This design was run with a modified .lib file in place of the original IHP SG13G2 PDK's. Gate delays, capacitances and power were changed (see the excerpt below), so these are not the results of the original IHP SG13G2. The PDK's .lef, .gds and wire RC files are unchanged.

==> config.mk <==
export PLATFORM = ihp-sg13g2
export DESIGN_NAME = alu_exec_unit
export DESIGN_NICKNAME = d
export VERILOG_FILES = /design/src/rtl/alu_exec_unit.sv
export SDC_FILE = /design/constraint.sdc
export NUM_CORES = 1
export LEC_CHECK = 0
export ABC_AREA = 1
export BUFFER_PORTS_ARGS = -buffer_cell sg13g2_buf_4
export CORE_MARGIN = 17
export CORE_UTILIZATION = 45
export DETAILED_ROUTE_END_ITERATION = 6
export GPL_TIMING_DRIVEN = 0
export LIB_FILES = /design/modified/sg13g2_stdcell_typ_1p20V_25C.lib
export SYNTH_ARGS = -nofsm -noshare
export SYNTH_HDL_FRONTEND = slang
export SYNTH_SLANG_ARGS = --single-unit
==> constraint.sdc <==
create_clock -name clk -period 3.6 [get_ports clk]
set_input_delay 0.72 -clock clk [delete_from_list [all_inputs] [get_ports clk]]
set_output_delay 0.72 -clock clk [all_outputs]
set_load 0.02 [all_outputs]
==> src/rtl/alu_exec_unit.sv <==
// Multi-cycle ALU execute unit with a valid/ready handshake on each side.
// Logic ops finish in one cycle; shifts step one bit per clock.
module alu_exec_unit #(
  parameter int XLEN = 32
) (
  input  logic            clk,
  input  logic            reset_n,
  input  logic            in_valid,
  output logic            in_ready,
  input  logic [3:0]      alu_ctrl,
  input  logic [XLEN-1:0] op_a,
  input  logic [XLEN-1:0] op_b,
  output logic            out_valid,
  input  logic            out_ready,
  output logic [XLEN-1:0] result,
  output logic            zero,
  output logic            illegal
);

  localparam int SHW = $clog2(XLEN);

  localparam logic [1:0] S_IDLE  = 2'd0;
  localparam logic [1:0] S_SHIFT = 2'd1;
  localparam logic [1:0] S_DONE  = 2'd2;

  logic [1:0]      state_q, state_d;
  logic [XLEN-1:0] acc_q, acc_d;
  logic [SHW-1:0]  cnt_q, cnt_d;
  logic            left_q, left_d;
  logic [XLEN-1:0] result_q, result_d;
  logic            zero_q, zero_d;
  logic            illegal_q, illegal_d;

  logic            is_sll, is_sub, is_add;
  logic            is_xor, is_srl, is_or, is_and;
  logic [SHW-1:0]  shamt;
  logic [XLEN-1:0] acc_sh;

  assign is_sll = (alu_ctrl == 4'b0001);
  assign is_sub = (alu_ctrl == 4'b0010);
  assign is_add = (alu_ctrl == 4'b0011);
  assign is_xor = (alu_ctrl == 4'b0110);
  assign is_srl = (alu_ctrl == 4'b0111);
  assign is_or  = (alu_ctrl == 4'b1001);
  assign is_and = (alu_ctrl == 4'b1010);

  assign shamt  = op_b[SHW-1:0];
  assign acc_sh = left_q ? (acc_q << 1)
                         : (acc_q >> 1);

  always_comb begin
    state_d   = state_q;
    acc_d     = acc_q;
    cnt_d     = cnt_q;
    left_d    = left_q;
    result_d  = result_q;
    zero_d    = zero_q;
    illegal_d = illegal_q;
    unique case (state_q)
      S_IDLE: begin
        if (in_valid) begin
          state_d   = S_DONE;
          illegal_d = 1'b0;
          unique case (1'b1)
            is_add: result_d = op_a + op_b;
            is_sub: result_d = op_a - op_b;
            is_xor: result_d = op_a ^ op_b;
            is_or:  result_d = op_a | op_b;
            is_and: result_d = op_a & op_b;
            is_sll, is_srl: begin
              if (shamt == '0) begin
                result_d = op_a;
              end else begin
                state_d = S_SHIFT;
                acc_d   = op_a;
                cnt_d   = shamt;
                left_d  = is_sll;
              end
            end
            default: begin
              result_d  = '0;
              illegal_d = 1'b1;
            end
          endcase
        end
      end
      S_SHIFT: begin
        acc_d = acc_sh;
        cnt_d = cnt_q - SHW'(1);
        if (cnt_q == SHW'(1)) begin
          state_d  = S_DONE;
          result_d = acc_sh;
        end
      end
      S_DONE: begin
        if (out_ready) state_d = S_IDLE;
      end
      default: state_d = S_IDLE;
    endcase
    // zero is captured together with the result it describes
    if (state_d == S_DONE && state_q != S_DONE)
      zero_d = (result_d == '0);
  end

  always_ff @(posedge clk or negedge reset_n) begin
    if (!reset_n) begin
      state_q   <= S_IDLE;
      acc_q     <= '0;
      cnt_q     <= '0;
      left_q    <= 1'b0;
      result_q  <= '0;
      zero_q    <= 1'b0;
      illegal_q <= 1'b0;
    end else begin
      state_q   <= state_d;
      acc_q     <= acc_d;
      cnt_q     <= cnt_d;
      left_q    <= left_d;
      result_q  <= result_d;
      zero_q    <= zero_d;
      illegal_q <= illegal_d;
    end
  end

  assign in_ready  = (state_q == S_IDLE);
  assign out_valid = (state_q == S_DONE);
  assign result    = result_q;
  assign zero      = zero_q;
  assign illegal   = illegal_q;

endmodule

==> ihp-sg13g2_excerpts/config.mk <==
# From ihp-sg13g2/config.mk (excerpt)
# A value set with ?= is a default, which the design's own settings replace.
export DONT_USE_CELLS += \
sg13g2_lgcp_1 \
sg13g2_sighold \
sg13g2_slgcp_1 \
sg13g2_dfrbp_2
export IO_PLACER_V ?= Metal2
export IO_PLACER_H ?= Metal3
export CORE_MARGIN ?= 17.5
export PLACE_DENSITY ?= 0.65
export MIN_ROUTING_LAYER    ?= Metal2
export MAX_ROUTING_LAYER    ?= Metal5
==> ihp-sg13g2_excerpts/tech.lef <==
# From ihp-sg13g2/lef/sg13g2_tech.lef (excerpt)
LAYER Metal1
  TYPE ROUTING ;
  DIRECTION HORIZONTAL ;
  PITCH 0.42 ;
  WIDTH 0.16 ;
END Metal1
LAYER Metal2
  TYPE ROUTING ;
  DIRECTION VERTICAL ;
  PITCH 0.48 ;
  WIDTH 0.20 ;
END Metal2
LAYER Metal3
  TYPE ROUTING ;
  DIRECTION HORIZONTAL ;
  PITCH 0.42 ;
  WIDTH 0.20 ;
END Metal3
LAYER Metal4
  TYPE ROUTING ;
  DIRECTION VERTICAL ;
  PITCH 0.48 ;
  WIDTH 0.20 ;
END Metal4
LAYER Metal5
  TYPE ROUTING ;
  DIRECTION HORIZONTAL ;
  PITCH 0.42 ;
  WIDTH 0.20 ;
END Metal5
# From ihp-sg13g2/lef/sg13g2_stdcell.lef (excerpt)
SITE CoreSite
  CLASS CORE ;
  SIZE 0.48 BY 3.78 ;
END CoreSite
==> ihp-sg13g2_excerpts/setRC.tcl <==
# From ihp-sg13g2/setRC.tcl (excerpt)
# kohm/um and pF/um, for estimates until the routed wires are extracted.
set_layer_rc -layer Metal2 -resistance 2.53519E-03 -capacitance 1.69121E-04
set_layer_rc -layer Metal3 -resistance 1.54329E-03 -capacitance 1.82832E-04
set_layer_rc -layer Metal4 -resistance 6.31424E-04 -capacitance 1.66454E-04
set_layer_rc -layer Metal5 -resistance 6.84051E-04 -capacitance 8.57431E-05
set_wire_rc -signal -resistance 2.07259E-03 -capacitance 1.73072E-04
set_wire_rc -clock -resistance 2.48603E-03 -capacitance 1.44812E-04
==> ihp-sg13g2_excerpts/modified/cells.lib <==
/* modified .lib (not the original values) */
/* Excerpt of the modified library that the flow read. Cells: for some kinds of gate, the type with
   the most instances after synthesis of the first run. Some cells of the worst setup path after
   layout of the first run are included. Some of that path's arcs have their delay table, with only
   the index points near the path's slews and loads. Further tables are examples, with their first
   few index points only. Everything else is left out. */
/* /design/modified/sg13g2_stdcell_typ_1p20V_25C.lib (modified) */
library (sg13g2_stdcell_typ_1p20V_25C) {
  delay_model : table_lookup;
  capacitive_load_unit (1,pf);
  leakage_power_unit : "1pW";
  time_unit : "1ns";
  voltage_unit : "1V";
  input_threshold_pct_fall : 50;
  input_threshold_pct_rise : 50;
  nom_voltage : 1.2;
  output_threshold_pct_fall : 50;
  output_threshold_pct_rise : 50;
  slew_lower_threshold_pct_fall : 20;
  slew_lower_threshold_pct_rise : 20;
  slew_upper_threshold_pct_fall : 80;
  slew_upper_threshold_pct_rise : 80;
  power_lut_template (POWER_7x7ds1) {
    variable_1 : input_transition_time;
    variable_2 : total_output_net_capacitance;
  }
  lu_table_template (TIMING_DELAY_7x7ds1) {
    variable_1 : input_net_transition;
    variable_2 : total_output_net_capacitance;
  }
  power_lut_template (passive_POWER_7x1ds1) {
    variable_1 : input_transition_time;
  }
  cell (sg13g2_a21oi_1) {
    area : 9.072;
    cell_leakage_power : 78.9891;
    pin (Y) {
      direction : "output";
      function : "!((A1*A2)+B1)";
      timing () {
        related_pin : "A1";
        timing_sense : negative_unate;
        timing_type : combinational;
        cell_rise (TIMING_DELAY_7x7ds1) {
          index_1 ("0.0186, 0.0966, 0.174");
          index_2 ("0.001, 0.0234");
          values ( \
            "0.0398737, 0.151898", \
            "0.0617506, 0.179488", \
            "0.0737261, 0.202684" \
          );
        }
      }
      internal_power () {
        related_pin : "B1";
        rise_power (POWER_7x7ds1) {
          index_1 ("0.0186, 0.0966");
          index_2 ("0.001, 0.0234, 0.039");
          values ( \
            "0.00257959, 0.00309428, 0.0030468", \
            "0.00251122, 0.00280801, 0.00286326" \
          );
        }
      }
    }
    pin (A1) {
      direction : "input";
      capacitance : 0.00283308;
    }
    pin (A2) {
      direction : "input";
      capacitance : 0.00286652;
    }
    pin (B1) {
      direction : "input";
      capacitance : 0.00270559;
    }
  }
  cell (sg13g2_and2_1) {
    area : 9.072;
    cell_leakage_power : 77.0616;
    pin (X) {
      direction : "output";
      function : "(A*B)";
      timing () {
        related_pin : "A";
        timing_sense : positive_unate;
        timing_type : combinational;
        cell_rise (TIMING_DELAY_7x7ds1) {
          index_1 ("0.0186, 0.0966, 0.174");
          index_2 ("0.001, 0.0234, 0.039");
          values ( \
            "0.0729272, 0.14859, 0.196664", \
            "0.108336, 0.18507, 0.233059", \
            "0.131572, 0.209215, 0.257453" \
          );
        }
      }
    }
    pin (A) {
      direction : "input";
      capacitance : 0.00274596;
    }
    pin (B) {
      direction : "input";
      capacitance : 0.00273901;
    }
  }
  cell (sg13g2_buf_1) {
    area : 7.2576;
    cell_leakage_power : 62.8807;
    pin (X) {
      direction : "output";
      function : "A";
    }
    pin (A) {
      direction : "input";
      capacitance : 0.0024671;
    }
  }
  cell (sg13g2_buf_16) {
    area : 45.36;
    pin (X) {
      direction : "output";
      function : "A";
      timing () {
        related_pin : "A";
        timing_sense : positive_unate;
        timing_type : combinational;
        cell_fall (TIMING_DELAY_7x7ds1) {
          index_1 ("0.0186, 0.0966, 0.174");
          index_2 ("0.001, 0.3744, 0.624");
          values ( \
            "0.0561794, 0.115308, 0.147128", \
            "0.0891397, 0.14942, 0.181161", \
            "0.111024, 0.173122, 0.20497" \
          );
        }
      }
    }
    pin (A) {
      direction : "input";
      capacitance : 0.0185844;
    }
  }
  cell (sg13g2_dfrbpq_1) {
    area : 48.9888;
    cell_leakage_power : 382.887;
    pin (Q) {
      direction : "output";
      function : "IQ";
      timing () {
        related_pin : "CLK";
        timing_sense : non_unate;
        timing_type : rising_edge;
        cell_rise (TIMING_DELAY_7x7ds1) {
          index_1 ("0.0186, 0.0966");
          index_2 ("0.001, 0.0234, 0.039");
          values ( \
            "0.239157, 0.338981, 0.405254", \
            "0.296641, 0.397344, 0.463795" \
          );
        }
      }
    }
    pin (CLK) {
      direction : "input";
      capacitance : 0.00240962;
      internal_power () {
        rise_power (passive_POWER_7x1ds1) {
          index_1 ("0.0186, 0.0966");
          values ( \
            "0.0165702, 0.0159907" \
          );
        }
      }
    }
    pin (D) {
      direction : "input";
      capacitance : 0.00123507;
    }
    pin (RESET_B) {
      direction : "input";
      capacitance : 0.00442539;
    }
    ff (IQ,IQN) {
      clear : "RESET_B'";
      clocked_on : "CLK";
      next_state : "D";
    }
  }
  cell (sg13g2_inv_1) {
    area : 5.4432;
    cell_leakage_power : 46.6224;
    pin (Y) {
      direction : "output";
      function : "!(A)";
    }
    pin (A) {
      direction : "input";
      capacitance : 0.00237998;
    }
  }
  cell (sg13g2_inv_8) {
    area : 18.144;
    pin (Y) {
      direction : "output";
      function : "!(A)";
      timing () {
        related_pin : "A";
        timing_sense : negative_unate;
        timing_type : combinational;
        cell_rise (TIMING_DELAY_7x7ds1) {
          index_1 ("0.0186, 0.0966, 0.174");
          index_2 ("0.001, 0.1872");
          values ( \
            "0.0209046, 0.108324", \
            "0.0384635, 0.162579", \
            "0.0468522, 0.205649" \
          );
        }
      }
    }
    pin (A) {
      direction : "input";
      capacitance : 0.0186341;
    }
  }
  cell (sg13g2_mux2_1) {
    area : 18.144;
    cell_leakage_power : 199.535;
    pin (X) {
      direction : "output";
      function : "(!S*A0)+(S*A1)";
      timing () {
        related_pin : "A0";
        timing_sense : positive_unate;
        timing_type : combinational;
        cell_rise (TIMING_DELAY_7x7ds1) {
          index_1 ("0.0186, 0.0966");
          index_2 ("0.001, 0.0234");
          values ( \
            "0.117421, 0.222382", \
            "0.170204, 0.27566" \
          );
        }
      }
    }
    pin (A0) {
      direction : "input";
      capacitance : 0.0025303;
    }
    pin (A1) {
      direction : "input";
      capacitance : 0.002625;
    }
    pin (S) {
      direction : "input";
      capacitance : 0.00459578;
    }
  }
  cell (sg13g2_nand2_1) {
    area : 7.2576;
    cell_leakage_power : 44.6851;
    pin (Y) {
      direction : "output";
      function : "!(A*B)";
      internal_power () {
        related_pin : "B";
        rise_power (POWER_7x7ds1) {
          index_1 ("0.0186, 0.0966");
          index_2 ("0.001, 0.0234");
          values ( \
            "0.00289641, 0.00311548", \
            "0.00266989, 0.00291335" \
          );
        }
      }
    }
    pin (A) {
      direction : "input";
      capacitance : 0.00334768;
    }
    pin (B) {
      direction : "input";
      capacitance : 0.00345462;
    }
  }
  cell (sg13g2_nand3_1) {
    area : 9.072;
    pin (Y) {
      direction : "output";
      function : "!(A*B*C)";
      timing () {
        related_pin : "A";
        timing_sense : negative_unate;
        timing_type : combinational;
        cell_fall (TIMING_DELAY_7x7ds1) {
          index_1 ("0.0186, 0.0966, 0.174, 0.3294");
          index_2 ("0.001, 0.0234");
          values ( \
            "0.0369009, 0.151404", \
            "0.0583133, 0.182348", \
            "0.0719319, 0.211956", \
            "0.0908426, 0.261414" \
          );
        }
      }
    }
    pin (A) {
      direction : "input";
      capacitance : 0.00334053;
    }
    pin (B) {
      direction : "input";
      capacitance : 0.00349101;
    }
    pin (C) {
      direction : "input";
      capacitance : 0.00345584;
    }
  }
  cell (sg13g2_nor2_1) {
    area : 7.2576;
    cell_leakage_power : 55.5587;
    pin (Y) {
      direction : "output";
      function : "!(A+B)";
    }
    pin (A) {
      direction : "input";
      capacitance : 0.00255417;
    }
    pin (B) {
      direction : "input";
      capacitance : 0.00245201;
    }
  }
  cell (sg13g2_nor3_2) {
    area : 16.3296;
    pin (Y) {
      direction : "output";
      function : "!(A+B+C)";
      timing () {
        related_pin : "A";
        timing_sense : negative_unate;
        timing_type : combinational;
        cell_rise (TIMING_DELAY_7x7ds1) {
          index_1 ("0.0186, 0.0966, 0.174");
          index_2 ("0.001, 0.0468, 0.078");
          values ( \
            "0.0816899, 0.32118, 0.48184", \
            "0.111022, 0.353189, 0.51443", \
            "0.128437, 0.378621, 0.539909" \
          );
        }
      }
    }
    pin (A) {
      direction : "input";
      capacitance : 0.00483814;
    }
    pin (B) {
      direction : "input";
      capacitance : 0.00483151;
    }
    pin (C) {
      direction : "input";
      capacitance : 0.00468035;
    }
  }
  cell (sg13g2_o21ai_1) {
    area : 9.072;
    cell_leakage_power : 86.1152;
    pin (Y) {
      direction : "output";
      function : "!((A1+A2)*B1)";
      timing () {
        related_pin : "A1";
        timing_sense : negative_unate;
        timing_type : combinational;
        cell_rise (TIMING_DELAY_7x7ds1) {
          index_1 ("0.0186, 0.0966, 0.174");
          index_2 ("0.001, 0.0234");
          values ( \
            "0.0701836, 0.234808", \
            "0.100116, 0.268834", \
            "0.119578, 0.297953" \
          );
        }
      }
    }
    pin (A1) {
      direction : "input";
      capacitance : 0.00404586;
    }
    pin (A2) {
      direction : "input";
      capacitance : 0.00400872;
    }
    pin (B1) {
      direction : "input";
      capacitance : 0.00385156;
    }
  }
  cell (sg13g2_or3_1) {
    area : 12.7008;
    cell_leakage_power : 89.0038;
    pin (X) {
      direction : "output";
      function : "(A+B+C)";
      timing () {
        related_pin : "A";
        timing_sense : positive_unate;
        timing_type : combinational;
        cell_rise (TIMING_DELAY_7x7ds1) {
          index_1 ("0.0186, 0.0966, 0.174");
          index_2 ("0.001, 0.0234, 0.039");
          values ( \
            "0.0516451, 0.105758, 0.140726", \
            "0.0843536, 0.138782, 0.173718", \
            "0.106591, 0.161893, 0.196798" \
          );
        }
      }
    }
    pin (A) {
      direction : "input";
      capacitance : 0.00290554;
    }
    pin (B) {
      direction : "input";
      capacitance : 0.00283095;
    }
    pin (C) {
      direction : "input";
      capacitance : 0.00269145;
    }
  }
  cell (sg13g2_xnor2_1) {
    area : 14.5152;
    cell_leakage_power : 165.552;
    pin (Y) {
      direction : "output";
      function : "!(A^B)";
      timing () {
        related_pin : "A";
        timing_sense : non_unate;
        timing_type : combinational;
        cell_rise (TIMING_DELAY_7x7ds1) {
          index_1 ("0.0186, 0.0966, 0.174");
          index_2 ("0.001, 0.0234");
          values ( \
            "0.0495005, 0.169638", \
            "0.0745634, 0.198911", \
            "0.090133, 0.224194" \
          );
        }
      }
    }
    pin (A) {
      direction : "input";
      capacitance : 0.00584666;
    }
    pin (B) {
      direction : "input";
      capacitance : 0.00529184;
    }
  }
}
The following results are with the modified .lib, not the original.
# Cells and area after synthesis of the first run, for the excerpt's cell types
# synth_cells_by_type
cell,count,area_um2
nand2_1,262,1901.5
a21oi_1,136,1233.8
inv_1,129,702.2
nor2_1,111,805.6
nand3_1,82,743.9
dfrbpq_1,74,3625.2
o21ai_1,71,644.1
buf_1,38,275.8
xnor2_1,30,435.5
mux2_1,23,417.3
and2_1,7,63.5
inv_8,1,18.1
nor3_2,1,16.3
or3_1,1,12.7
types not in the excerpt (23),208,2470.4
all cells,1174,13365.9

# Worst setup path after layout of the first run, arc by arc
# Extracted parasitics: loads include the wires, and delays are computed at the effective capacitance, not at the whole load.
# layout_launch
kind,input to register
input_arrival_ns,0.7200
# layout_arcs
cell,pins,edge_in_out,wire_delay_in_ns,input_slew_ns,load_cap_pF,arc_delay_ns
buf_16,A->X,fall->fall,0.0004,0.0008,0.0352,0.0538
inv_8,A->Y,fall->rise,0.0010,0.0194,0.0163,0.0283
nand4_1,D->Y,rise->fall,0.0001,0.0204,0.0146,0.1612
nor2_2,B->Y,fall->rise,0.0002,0.1577,0.0083,0.1066
buf_2,A->X,rise->rise,0.0001,0.0851,0.0161,0.0991
nand4_1,A->Y,rise->fall,0.0003,0.0400,0.0134,0.1380
nand2b_2,A_N->Y,fall->fall,0.0002,0.1492,0.0091,0.1333
nor2_2,B->Y,fall->rise,0.0001,0.0447,0.0147,0.0963
nand4_1,A->Y,rise->fall,0.0003,0.0924,0.0133,0.1545
nand3b_1,A_N->Y,fall->fall,0.0003,0.1507,0.0104,0.1507
nor2_2,B->Y,fall->rise,0.0002,0.0952,0.0114,0.1040
nand3_1,A->Y,rise->fall,0.0001,0.0860,0.0097,0.1029
[9 not listed],--,--,--,--,--,--
nand2b_2,A_N->Y,fall->fall,0.0000,0.0404,0.0191,0.1142
nor2_2,B->Y,fall->rise,0.0003,0.0615,0.0088,0.0804
nand2_2,B->Y,rise->fall,0.0001,0.0690,0.0120,0.0628
nand3_1,A->Y,fall->rise,0.0002,0.0421,0.0087,0.0477
nand3_1,A->Y,rise->fall,0.0001,0.0528,0.0119,0.1038
nand3_1,B->Y,fall->rise,0.0000,0.1018,0.0038,0.0572
nand2_1,A->Y,rise->fall,0.0000,0.0459,0.0037,0.0423
nand2_1,A->Y,fall->rise,0.0000,0.0352,0.0072,0.0389
nand2_2,A->Y,rise->fall,0.0000,0.0552,0.0103,0.0503
nor3_2,A->Y,fall->rise,0.0001,0.0402,0.0088,0.1307
nand3_1,A->Y,rise->fall,0.0002,0.1100,0.0039,0.0770
nand2_1,A->Y,fall->rise,0.0000,0.0591,0.0032,0.0344
# layout_path_end
arrival_ns,3.7721
t_required_ns,3.6882
setup_slack_ns,-0.0838

The following results are with the modified .lib, not the original.
==> results of run 1 <==
worst paths after layout:
path,startpoint,end,slack (ps),depth (start not counted)
setup / recovery,op_b[1],zero,-80,33
hold / removal,zero,zero,410,2
setup reg to reg,state_q[0],zero,60,41
hold reg to reg,zero,zero,410,2
max in group asynchronous,reset_n,acc_q[0],2220,4
min in group asynchronous,reset_n,result[28],850,2
sequential cells by signal, indices dropped and copies added (netlist names):
name and cells:
acc_q 32, illegal 1, result 32, state_q 2, cnt_q 5, left_q 1
zero 1
cell usage after synthesis:
library cell / number
nand2_1: 262
nand2_2: 12
nor2_2: 6
a21oi_2: 3
nand3b_1: 9
and3_1: 2
a21oi_1: 136
buf_4: 2
nor3_2: 1
inv_1: 129
xnor2_1: 30
nor3_1: 4
nand3_1: 82
or3_1: 1
mux2_1: 23
inv_4: 1
inv_8: 1
nor4_1: 1
nand2b_2: 4
a21o_1: 29
and2_1: 7
nor2b_2: 1
dfrbpq_1: 74
nor2_1: 111
o21ai_1: 71
nand4_1: 4
xor2_1: 5
buf_1: 38
dlygate4sd2_1: 1
or2_1: 1
inv_2: 8
a22oi_1: 22
buf_2: 2
nor2b_1: 5
buf_8: 8
nand2b_1: 47
a221oi_1: 31
cells by family (layout without fill, tap and decap cells):
kind of cell	Yosys count	after routing	share of synthesized area [%]
simple gates	560	560	33.8
buf+inv	190	457	9.84
mux	23	23	3.12
xor+xnor	35	35	3.80
flops	74	74	27.1
compound gates	292	292	22.3
layout by cell type (no fill, tap or decap), types with 18 or more instances in the layout:
cell / n
buf_16: 19
xnor2_1: 30
a22oi_1: 22
nand3_1: 82
nand2b_1: 45
buf_1: 171
nor2_1: 99
mux2_1: 23
buf_4: 109
o21ai_1: 71
dfrbpq_1: 73
a21o_1: 29
nand2_2: 31
nor2_2: 18
a221oi_1: 31
a21oi_1: 134
nand2_1: 243
inv_1: 124
metal layers:
metal	up-vias	part of all wire (%)	track usage, %
Metal1	4487	-	-
Metal2	3990	50	25.9
Metal3	182	47	18.9
Metal4	0	3.3	0.0626
Metal5	-	0	0
metrics by stage:
step	power (W)	hold slack [ps]	instances	TNS (ps)	worst slack, ps
after floorplan	0.00340	389	1174	0	242
after global placement	0.00387	391	1279	-2300	-701
after detailed placement	0.00392	400	1341	-4280	-730
after CTS	0.00489	416	1406	-114	-91.7
after global routing	0.00513	444	1441	-1260	-366
final	0.00491	412	1441	-83.8	-83.8
power groups by stage:
stage	combinational (W)	sequential [W]	clock [W]
after floorplan	0.000788	0.00261	0
after global placement	0.00128	0.00259	0
after detailed placement	0.00133	0.00259	0
after CTS	0.00137	0.00258	0.000934
after global routing	0.00155	0.00261	0.000965
final	0.00140	0.00258	0.000928
what timing repair did:
item	4_1_cts	5_1_grt
gates resized for setup	40	29
endpoints found under the setup margin	8	9
gates cloned	0	0
setup buffers	42	36
pin swaps	32	39
final cells by class:
type | count | area share, %
Multi-Input combinational cell | 910 | 50.3
Clock buffer | 23 | 4.66
Timing Repair Buffer | 244 | 15.6
Sequential cell | 74 | 21.3
Inverter | 139 | 4.90
Buffer | 51 | 3.23
worst max-delay path: cells and delay by family:
family	cells	cell delay, ps
buffers and inverters	3	180
AND/OR/NAND/NOR	29	2790
AO/OA/AOI/OAI	1	60
==> flow_metrics.py, run 1 <==
metrics = {
    "power_and_ir_drop": {
        "p_leak_nw": 762,
        "p_sw_share_pct": 24.9,
        "peakVddDrop_v": 0.0101,
        "p_int_w": 0.00368,
        "p_clk_share_pct": 18.9,
        "power.share.sequential_pct": 52.6,
        "p_switching_w": 0.00122,
        "p_comb_share_pct": 28.5,
        "power.density_nw_per_um2": 288,
    },
    "timing": {
        "setup_viol": 1,
        "fin_skew_ps": 8.03,
        "worst_slack_ps": -83.8,
        "hold_violations": 0,
        "max_clock_freq_mhz": 271,
        "report.final.slew_viol_count": 0,
        "finalCritPeriodShare_pct": 102,
        "period_minus_slack_ps": 3680,
        "drv_fanout": 1,
        "slew-limit-headroom_pct": 82.0,
        "rsz0062_at_grt": "yes",
        "worst_pin_slew_ps": 452,
    },
    "die": {
        "dieArea_sq_um": 42600,
        "dieWidth_um": 206,
        "die_h_um": 206,
        "num_tap_cells": 0,
        "std_cell_rows": 45,
        "core_area_sq_um": 29200,
        "initial_core_util_pct": 45.7,
        "io_pins": 108,
    },
    "clocking": {
        "cts.sinks": 74,
        "cts_buffers": 17,
        "holdBufCountCts": 0,
        "clockBufferDepth": 2,
        "clkTransAtPathRegs_ps": 20,
        "cts-root-buf": "buf_8",
        "cts_max_level": 4,
        "cts_tree": "done",
        "clk_latency_ps": 270,
    },
    "synthesis": {
        "yosys.area.top_type": "dfrbpq_1",
        "synth_cell_type_count": 37,
        "synthCells": 1174,
        "synth_area_leaders": "dfrbpq_1 (27%), nand2_1 (14%), a21oi_1 (9.2%), nor2_1 (6.0%), nand3_1 (5.6%)",
        "avgSynthCellArea_sq_um": 11.4,
        "yosysSeqAreaShare_pct": 27.1,
        "synth_top_area_share_pct": 27.1,
        "yosysWarnings": 1,
        "syn_area_sq_um": 13400,
        "synth-seq-cells": 74,
        "synth_nets": 1246,
    },
    "setup_path": {
        "slowest_stage": "nand4_1",
        "cp_max_fo": 5,
        "arrival_ps": 3770,
        "critPathMaxStageDelay_ps": 160,
        "critPathCaptureType": "flop",
        "cp_common_cell": "nand3_1",
        "criticalPathCategory": "in -> reg",
        "required_ps": 3690,
        "critPathLaunchType": "input pin",
    },
    "route": {
        "first_iter_violations": 414,
        "dr.pass1.iters": 4,
        "wl_per_cell_um": 24.6,
        "antenna_left": 0,
        "wirelength_metal2_mm": 17.8,
        "drt_wl_total_mm": 35.5,
        "via_count": 8659,
        "viasPerCell": 6.01,
        "remaining_drc_errors": 0,
        "wl_metal3_mm": 16.6,
        "dr_wl_metal4_mm": 1.16,
    },
    "outcome": {
        "status": "finished with violations",
        "failed_checks": "max-fanout violations, negative setup slack",
    },
    "cells_and_area": {
        "regArea_sq_um": 3630,
        "antenna_cells": 0,
        "final_nets": 1509,
        "multi_input_area_sq_um": 8570,
        "drive_above_1_share_pct": 15.6,
        "final_util_pct": 58.2,
        "fin_area_sq_um": 17000,
        "syn_to_final_growth_pct": 27.4,
        "fillers": 1736,
    },
    "global_routing": {
        "antenna_found_initial": 0,
        "grt_pass1_vias": 8747,
        "gr-total-overflow": 0,
        "grt_pass1_wl_mm": 55.1,
        "grt_start_max_net_pins": 17,
        "grtUsageTotal_pct": 11.0,
    },
    "hold_path": {
        "min_path_type": "reg -> reg",
    },
    "place": {
        "gp_congestion": 0.503,
        "portBuffers": 105,
        "place_area_sq_um": 15300,
        "dpl.hpwl_mm": 28.5,
    },
    "job": {
        "cap_violations": 0,
    },
}
Note: power is estimated with default switching activity, not from simulation.
==> inputs of run 2 (changes only) <==
--- a/config.mk
+++ b/config.mk
@@ -8,10 +8,12 @@
 export ABC_AREA = 1
 export BUFFER_PORTS_ARGS = -buffer_cell sg13g2_buf_4
 export CORE_MARGIN = 17
-export CORE_UTILIZATION = 45
+export CORE_UTILIZATION = 50
+export CTS_BUF_LIST = sg13g2_buf_4
 export DETAILED_ROUTE_END_ITERATION = 6
 export GPL_TIMING_DRIVEN = 0
 export LIB_FILES = /design/modified/sg13g2_stdcell_typ_1p20V_25C.lib
+export PLACE_DENSITY = 0.7
 export SYNTH_ARGS = -nofsm -noshare
 export SYNTH_HDL_FRONTEND = slang
 export SYNTH_SLANG_ARGS = --single-unit
The following results are with the modified .lib, not the original.
==> run 2 against run 1 <==
The run still ends with max-fanout violations, negative setup slack unresolved. Via count rose by 1.2%. Combinational power is essentially flat. Utilization increased by 6.0 points. Worst hold slack about the same. Cell count grew 0.62%. Total power down 11%. Design area decreased by 2.2%. Count of clock-buffer cells in the layout down 6. Clock skew fell by 0.71 ps. Clock power is 62% lower. Flip-flop and latch count did not move. Routed wire length fell by 0.29%. Largest cell class unchanged. Largest power group unchanged.
==> flow_metrics.py, run 2 (synthesis gave the netlist of run 1 again) <==
metrics = {
    "route": {
        "viasPerCell": 6.04,
        "wl_per_cell_um": 24.4,
        "top_layer": "Metal5",
        "wl_metal3_mm": 16.5,
        "drt_wl_total_mm": 35.4,
        "via_count": 8765,
        "dr.pass1.iters": 5,
        "remaining_drc_errors": 0,
        "antenna_left": 0,
        "dr_wl_metal4_mm": 1.45,
        "first_iter_violations": 483,
        "wirelength_metal2_mm": 17.5,
    },
    "cells_and_area": {
        "final_cell_mix": "nand2_1 (228), buf_1 (179), a21oi_1 (132), inv_1 (127), buf_4 (126)",
        "final_nets": 1518,
        "syn_to_final_growth_pct": 24.6,
        "fillers": 1486,
        "drive_above_1_share_pct": 17.1,
        "regArea_sq_um": 3630,
        "fin_area_sq_um": 16700,
        "antenna_cells": 0,
        "layout_commonest_cell": "nand2_1",
        "multi_input_area_sq_um": 8670,
    },
    "power_and_ir_drop": {
        "power_w": 0.00436,
        "power.share.sequential_pct": 59.0,
        "p_leak_nw": 573,
        "peakVddDrop_v": 0.00485,
        "p_sw_share_pct": 26.1,
        "power.density_nw_per_um2": 262,
        "p_switching_w": 0.00114,
        "p_comb_share_pct": 32.8,
        "p_clk_share_pct": 8.2,
        "p_int_w": 0.00322,
    },
    "timing": {
        "slew-limit-headroom_pct": 83.7,
        "worst_slack_ps": -127,
        "hold_violations": 0,
        "worst_pin_slew_ps": 408,
        "fin_skew_ps": 7.32,
        "period_minus_slack_ps": 3730,
        "holdWs_ps": 413,
        "setup_viol": 3,
        "report.final.slew_viol_count": 0,
        "drv_fanout": 1,
        "max_clock_freq_mhz": 268,
        "finalCritPeriodShare_pct": 104,
        "rsz0062_at_grt": "yes",
    },
    "clocking": {
        "cts_buffers": 17,
        "clk_latency_ps": 260,
        "holdBufCountCts": 0,
        "clockBufferDepth": 2,
        "cts-root-buf": "buf_4",
        "cts_tree": "done",
        "cts.sinks": 74,
        "cts_max_level": 4,
        "clkTransAtPathRegs_ps": 40,
    },
    "die": {
        "std_cell_rows": 42,
        "core_area_sq_um": 25900,
        "io_pins": 108,
        "dieArea_sq_um": 39000,
        "die_h_um": 198,
        "initial_core_util_pct": 51.6,
        "dieWidth_um": 198,
        "num_tap_cells": 0,
    },
    "setup_path": {
        "cp_common_cell": "nand3_1",
        "crit_buf_inv": 5,
        "arrival_ps": 3800,
        "critPathCaptureType": "flop",
        "critPathMaxStageDelay_ps": 160,
        "cp_max_fo": 4,
        "required_ps": 3680,
        "slowest_stage": "nand4_1",
        "crit_family": "simple AND/OR/NAND/NOR gates",
        "critPathLaunchType": "input pin",
        "criticalPathCategory": "in -> reg",
    },
    "global_routing": {
        "grt_pass1_vias": 8706,
        "grt_pass1_wl_mm": 55.2,
        "gr-total-overflow": 0,
        "grt_start_max_net_pins": 17,
        "grtUsageTotal_pct": 11.9,
        "antenna_found_initial": 0,
    },
    "place": {
        "dpl.hpwl_mm": 28.2,
        "gp_congestion": 0.513,
        "portBuffers": 105,
        "place_ws_ps": -753,
        "place_area_sq_um": 15300,
    },
    "hold_path": {
        "min_path_type": "reg -> reg",
    },
    "job": {
        "cap_violations": 0,
    },
    "outcome": {
        "failed_checks": "max-fanout violations, negative setup slack",
        "status": "finished with violations",
    },
}
## run 2: cell count changes in the layout (fill, tap and decap cells not counted), sizes merged
cell,change
buf,+3
inv,+6
## run 2: area by class of cell
| cell class | count | share of cell area, % |
|---|---|---|
| Inverter | 139 | 5.07 |
| Clock inverter | 6 | 0.196 |
| Multi-Input combinational cell | 910 | 52.0 |
| Timing Repair Buffer | 253 | 16.1 |
| Buffer | 51 | 3.29 |
| Clock buffer | 17 | 1.48 |
| Sequential cell | 74 | 21.8 |
## run 2: worst paths after layout
kind                            depth (start not counted)    endpoint        from  slack [ps]
worst max-delay path                                   34        zero     op_b[0]        -130
worst max register to register                         41        zero  state_q[0]         140
max in group asynchronous                               4   acc_q[10]     reset_n        2210
worst min-delay path                                    2        zero        zero         410
worst min register to register                          2        zero        zero         410
min in group asynchronous                               2  result[14]     reset_n         880
## run 2: power by group through the flow
stage                     clock network [W]  registers, W  logic (W)
final                              0.000356       0.00257    0.00143
after global routing               0.000393       0.00261    0.00158
after CTS                          0.000358       0.00257    0.00137
after detailed placement                  0       0.00259    0.00133
after global placement                    0       0.00258    0.00128
after floorplan                           0       0.00261   0.000788
## run 2: timing repair
item / CTS / global route
endpoints found under the setup margin: 8 / 8
setup buffers: 55 / 36
pin swaps: 32 / 47
gates resized for setup: 50 / 44
## run 2: through the flow
step | std cells | util, % | setup TNS [ps]
6_report | 1450 | 64.3 | -230
5_1_grt | 1450 | 64.3 | -997
2_1_floorplan | 1174 | - | 0
3_3_place_gp | 1279 | 57.5 | -2000
4_1_cts | 1419 | 62.7 | -119
3_5_place_dp | 1341 | 59.2 | -4540
## run 2: worst min-delay path: cells and delay by family, from the launching register on
kind | cells | cell delay (ps)
AND/OR/NAND/NOR | 2 | 80
flip-flops | 1 | 280
## run 2: layer usage
metal | vias up | track usage [%]
Metal2 | 3992 | 28.4
Metal4 | 2 | 0.0113
Metal5 | - | 0
Metal3 | 265 | 20.1
Metal1 | 4506 | -
==> inputs of run 3 (changes only) <==
--- a/config.mk
+++ b/config.mk
@@ -13,7 +13,7 @@
 export DETAILED_ROUTE_END_ITERATION = 6
 export GPL_TIMING_DRIVEN = 0
 export LIB_FILES = /design/modified/sg13g2_stdcell_typ_1p20V_25C.lib
-export PLACE_DENSITY = 0.7
+export PLACE_DENSITY = 0.74
 export SYNTH_ARGS = -nofsm -noshare
 export SYNTH_HDL_FRONTEND = slang
 export SYNTH_SLANG_ARGS = --single-unit
The following results are with the modified .lib, not the original.
==> run 3 against run 2 <==
Worst setup slack better by 100 ps. Highest routed layer unchanged. The run still ends with max-fanout violations, negative setup slack unresolved. First-iteration DRC count increased by 11%. Die area unchanged.
==> flow_metrics.py, run 3 (synthesis gave the netlist of run 1 again) <==
metrics = {
    "setup_path": {
        "criticalPathCategory": "in -> reg",
        "worst_r2r_endpoint": "zero",
        "critPathCaptureType": "flop",
        "critPathMaxStageDelay_ps": 130,
        "cp_max_fo": 8,
        "r2r_start": "state_q[0]",
        "slowest_stage": "nand3_1",
        "arrival_ps": 3710,
        "critPathLaunchType": "input pin",
        "required_ps": 3680,
        "crit_start": "alu_ctrl[1]",
        "cp_common_cell": "nand2_1",
        "reg2reg_slack_ps": 110,
        "reg2regPathDepth": 41,
    },
    "cells_and_area": {
        "fin_area_sq_um": 16400,
        "syn_to_final_growth_pct": 22.7,
        "regArea_sq_um": 3630,
        "final_cell_mix": "nand2_1 (239), buf_1 (152), a21oi_1 (131), inv_1 (128), buf_4 (127)",
        "multi_input_area_sq_um": 8590,
        "stdcell_count": 1425,
        "antenna_cells": 0,
        "fillers": 1489,
        "final_nets": 1493,
        "drive_above_1_share_pct": 16.1,
        "layout_commonest_cell": "nand2_1",
    },
    "global_routing": {
        "grt_pass1_wl_mm": 53.1,
        "grt_start_max_net_pins": 17,
        "grtUsageTotal_pct": 11.4,
        "grt_pass1_vias": 8577,
        "antenna_found_initial": 0,
        "gr-total-overflow": 0,
    },
    "place": {
        "dp_cells": 1341,
        "place_area_sq_um": 15300,
        "gp_congestion": 0.517,
        "portBuffers": 105,
        "dpl.hpwl_mm": 27.6,
        "place_ws_ps": -730,
    },
    "die": {
        "core_area_sq_um": 25900,
        "std_cell_rows": 42,
        "dieArea_sq_um": 39000,
        "initial_core_util_pct": 51.6,
        "io_pins": 108,
        "num_tap_cells": 0,
        "dieWidth_um": 198,
        "die_h_um": 198,
    },
    "route": {
        "wl_metal3_mm": 15.6,
        "via_count": 8614,
        "wirelength_metal2_mm": 16.8,
        "dr.pass1.iters": 5,
        "first_iter_violations": 537,
        "dr_wl_metal4_mm": 1.51,
        "remaining_drc_errors": 0,
        "drt_wl_total_mm": 33.9,
        "wl_per_cell_um": 23.8,
        "top_layer": "Metal5",
        "viasPerCell": 6.04,
        "antenna_left": 0,
    },
    "clocking": {
        "clk_latency_ps": 260,
        "cts_tree": "done",
        "cts_buffers": 17,
        "cts.sinks": 74,
        "clockBufferDepth": 2,
        "clkTransAtPathRegs_ps": 40,
        "holdBufCountCts": 0,
        "cts-root-buf": "buf_4",
        "cts_max_level": 4,
    },
    "hold_path": {
        "min_from": "zero",
        "min_path_cells": 2,
        "worstHoldEndpoint": "zero",
        "min_path_type": "reg -> reg",
    },
    "timing": {
        "worst_slack_ps": -26.3,
        "finalCritPeriodShare_pct": 101,
        "fin_skew_ps": 5.75,
        "worst_pin_slew_ps": 437,
        "max_clock_freq_mhz": 276,
        "slew-limit-headroom_pct": 82.6,
        "drv_fanout": 1,
        "hold_violations": 0,
        "period_minus_slack_ps": 3630,
        "setup_viol": 1,
        "rsz0062_at_grt": "yes",
        "report.final.slew_viol_count": 0,
    },
    "power_and_ir_drop": {
        "power.density_nw_per_um2": 264,
        "p_leak_nw": 592,
        "peakVddDrop_v": 0.00789,
        "power_w": 0.00433,
    },
    "job": {
        "cap_violations": 0,
    },
    "outcome": {
        "failed_checks": "max-fanout violations, negative setup slack",
        "status": "finished with violations",
    },
}
-- run 3: changes by cell type in the layout (fill, tap and decap cells not counted), sizes merged --
| cell | before | now |
|---|---|---|
| buf | 320 | 295 |
-- run 3: power breakdown --
part	internal, W	switching (W)
sequential	0.00239	0.000181
combinational	0.000654	0.000754
clock	0.000164	0.000187
total	0.00321	0.00112
-- run 3: worst max path at each step --
stage / cells past startpoint / to
floorplan: 32 / zero
global placement: 38 / zero
detailed placement: 39 / zero
CTS: 33 / zero
global route: 40 / zero
finish: 42 / zero
-- run 3: final cells by class --
cell class                 instances  share of cell area, %
buffer                            51                   3.34
clock buffer                      17                   1.50
clock inverter                     6                  0.199
inverter                         139                   5.13
multi-input combinational        910                   52.3
sequential                        74                   22.1
timing repair buffer             228                   15.4
-- run 3: layer usage --
metal,up-vias,global-route usage (%)
Metal1,4453,-
Metal2,3906,27.0
Metal3,253,19.4
Metal4,2,0
Metal5,-,0
-- run 3: repair_timing --
item | in CTS | in global routing
endpoints found under the setup margin | 8 | 9
pin swaps | 30 | 35
gates resized for setup | 38 | 36
setup buffers | 37 | 25
-- run 3: through the flow --
step                      hold WS (ps)  setup TNS (ps)  util [%]
final                              408           -26.3      63.3
after CTS                          413           -66.7      62.1
after detailed placement           393           -3930      59.2
after global routing               438            -751      63.3
after floorplan                    389               0         -
after global placement             393           -2080      57.5
-- run 3: critical path, delay by kind of cell --
family	cells	cell delay [ps]
xor gates and xnor gates	2	210
buffers and inverters	5	390
and+or+nand+nor	35	2400
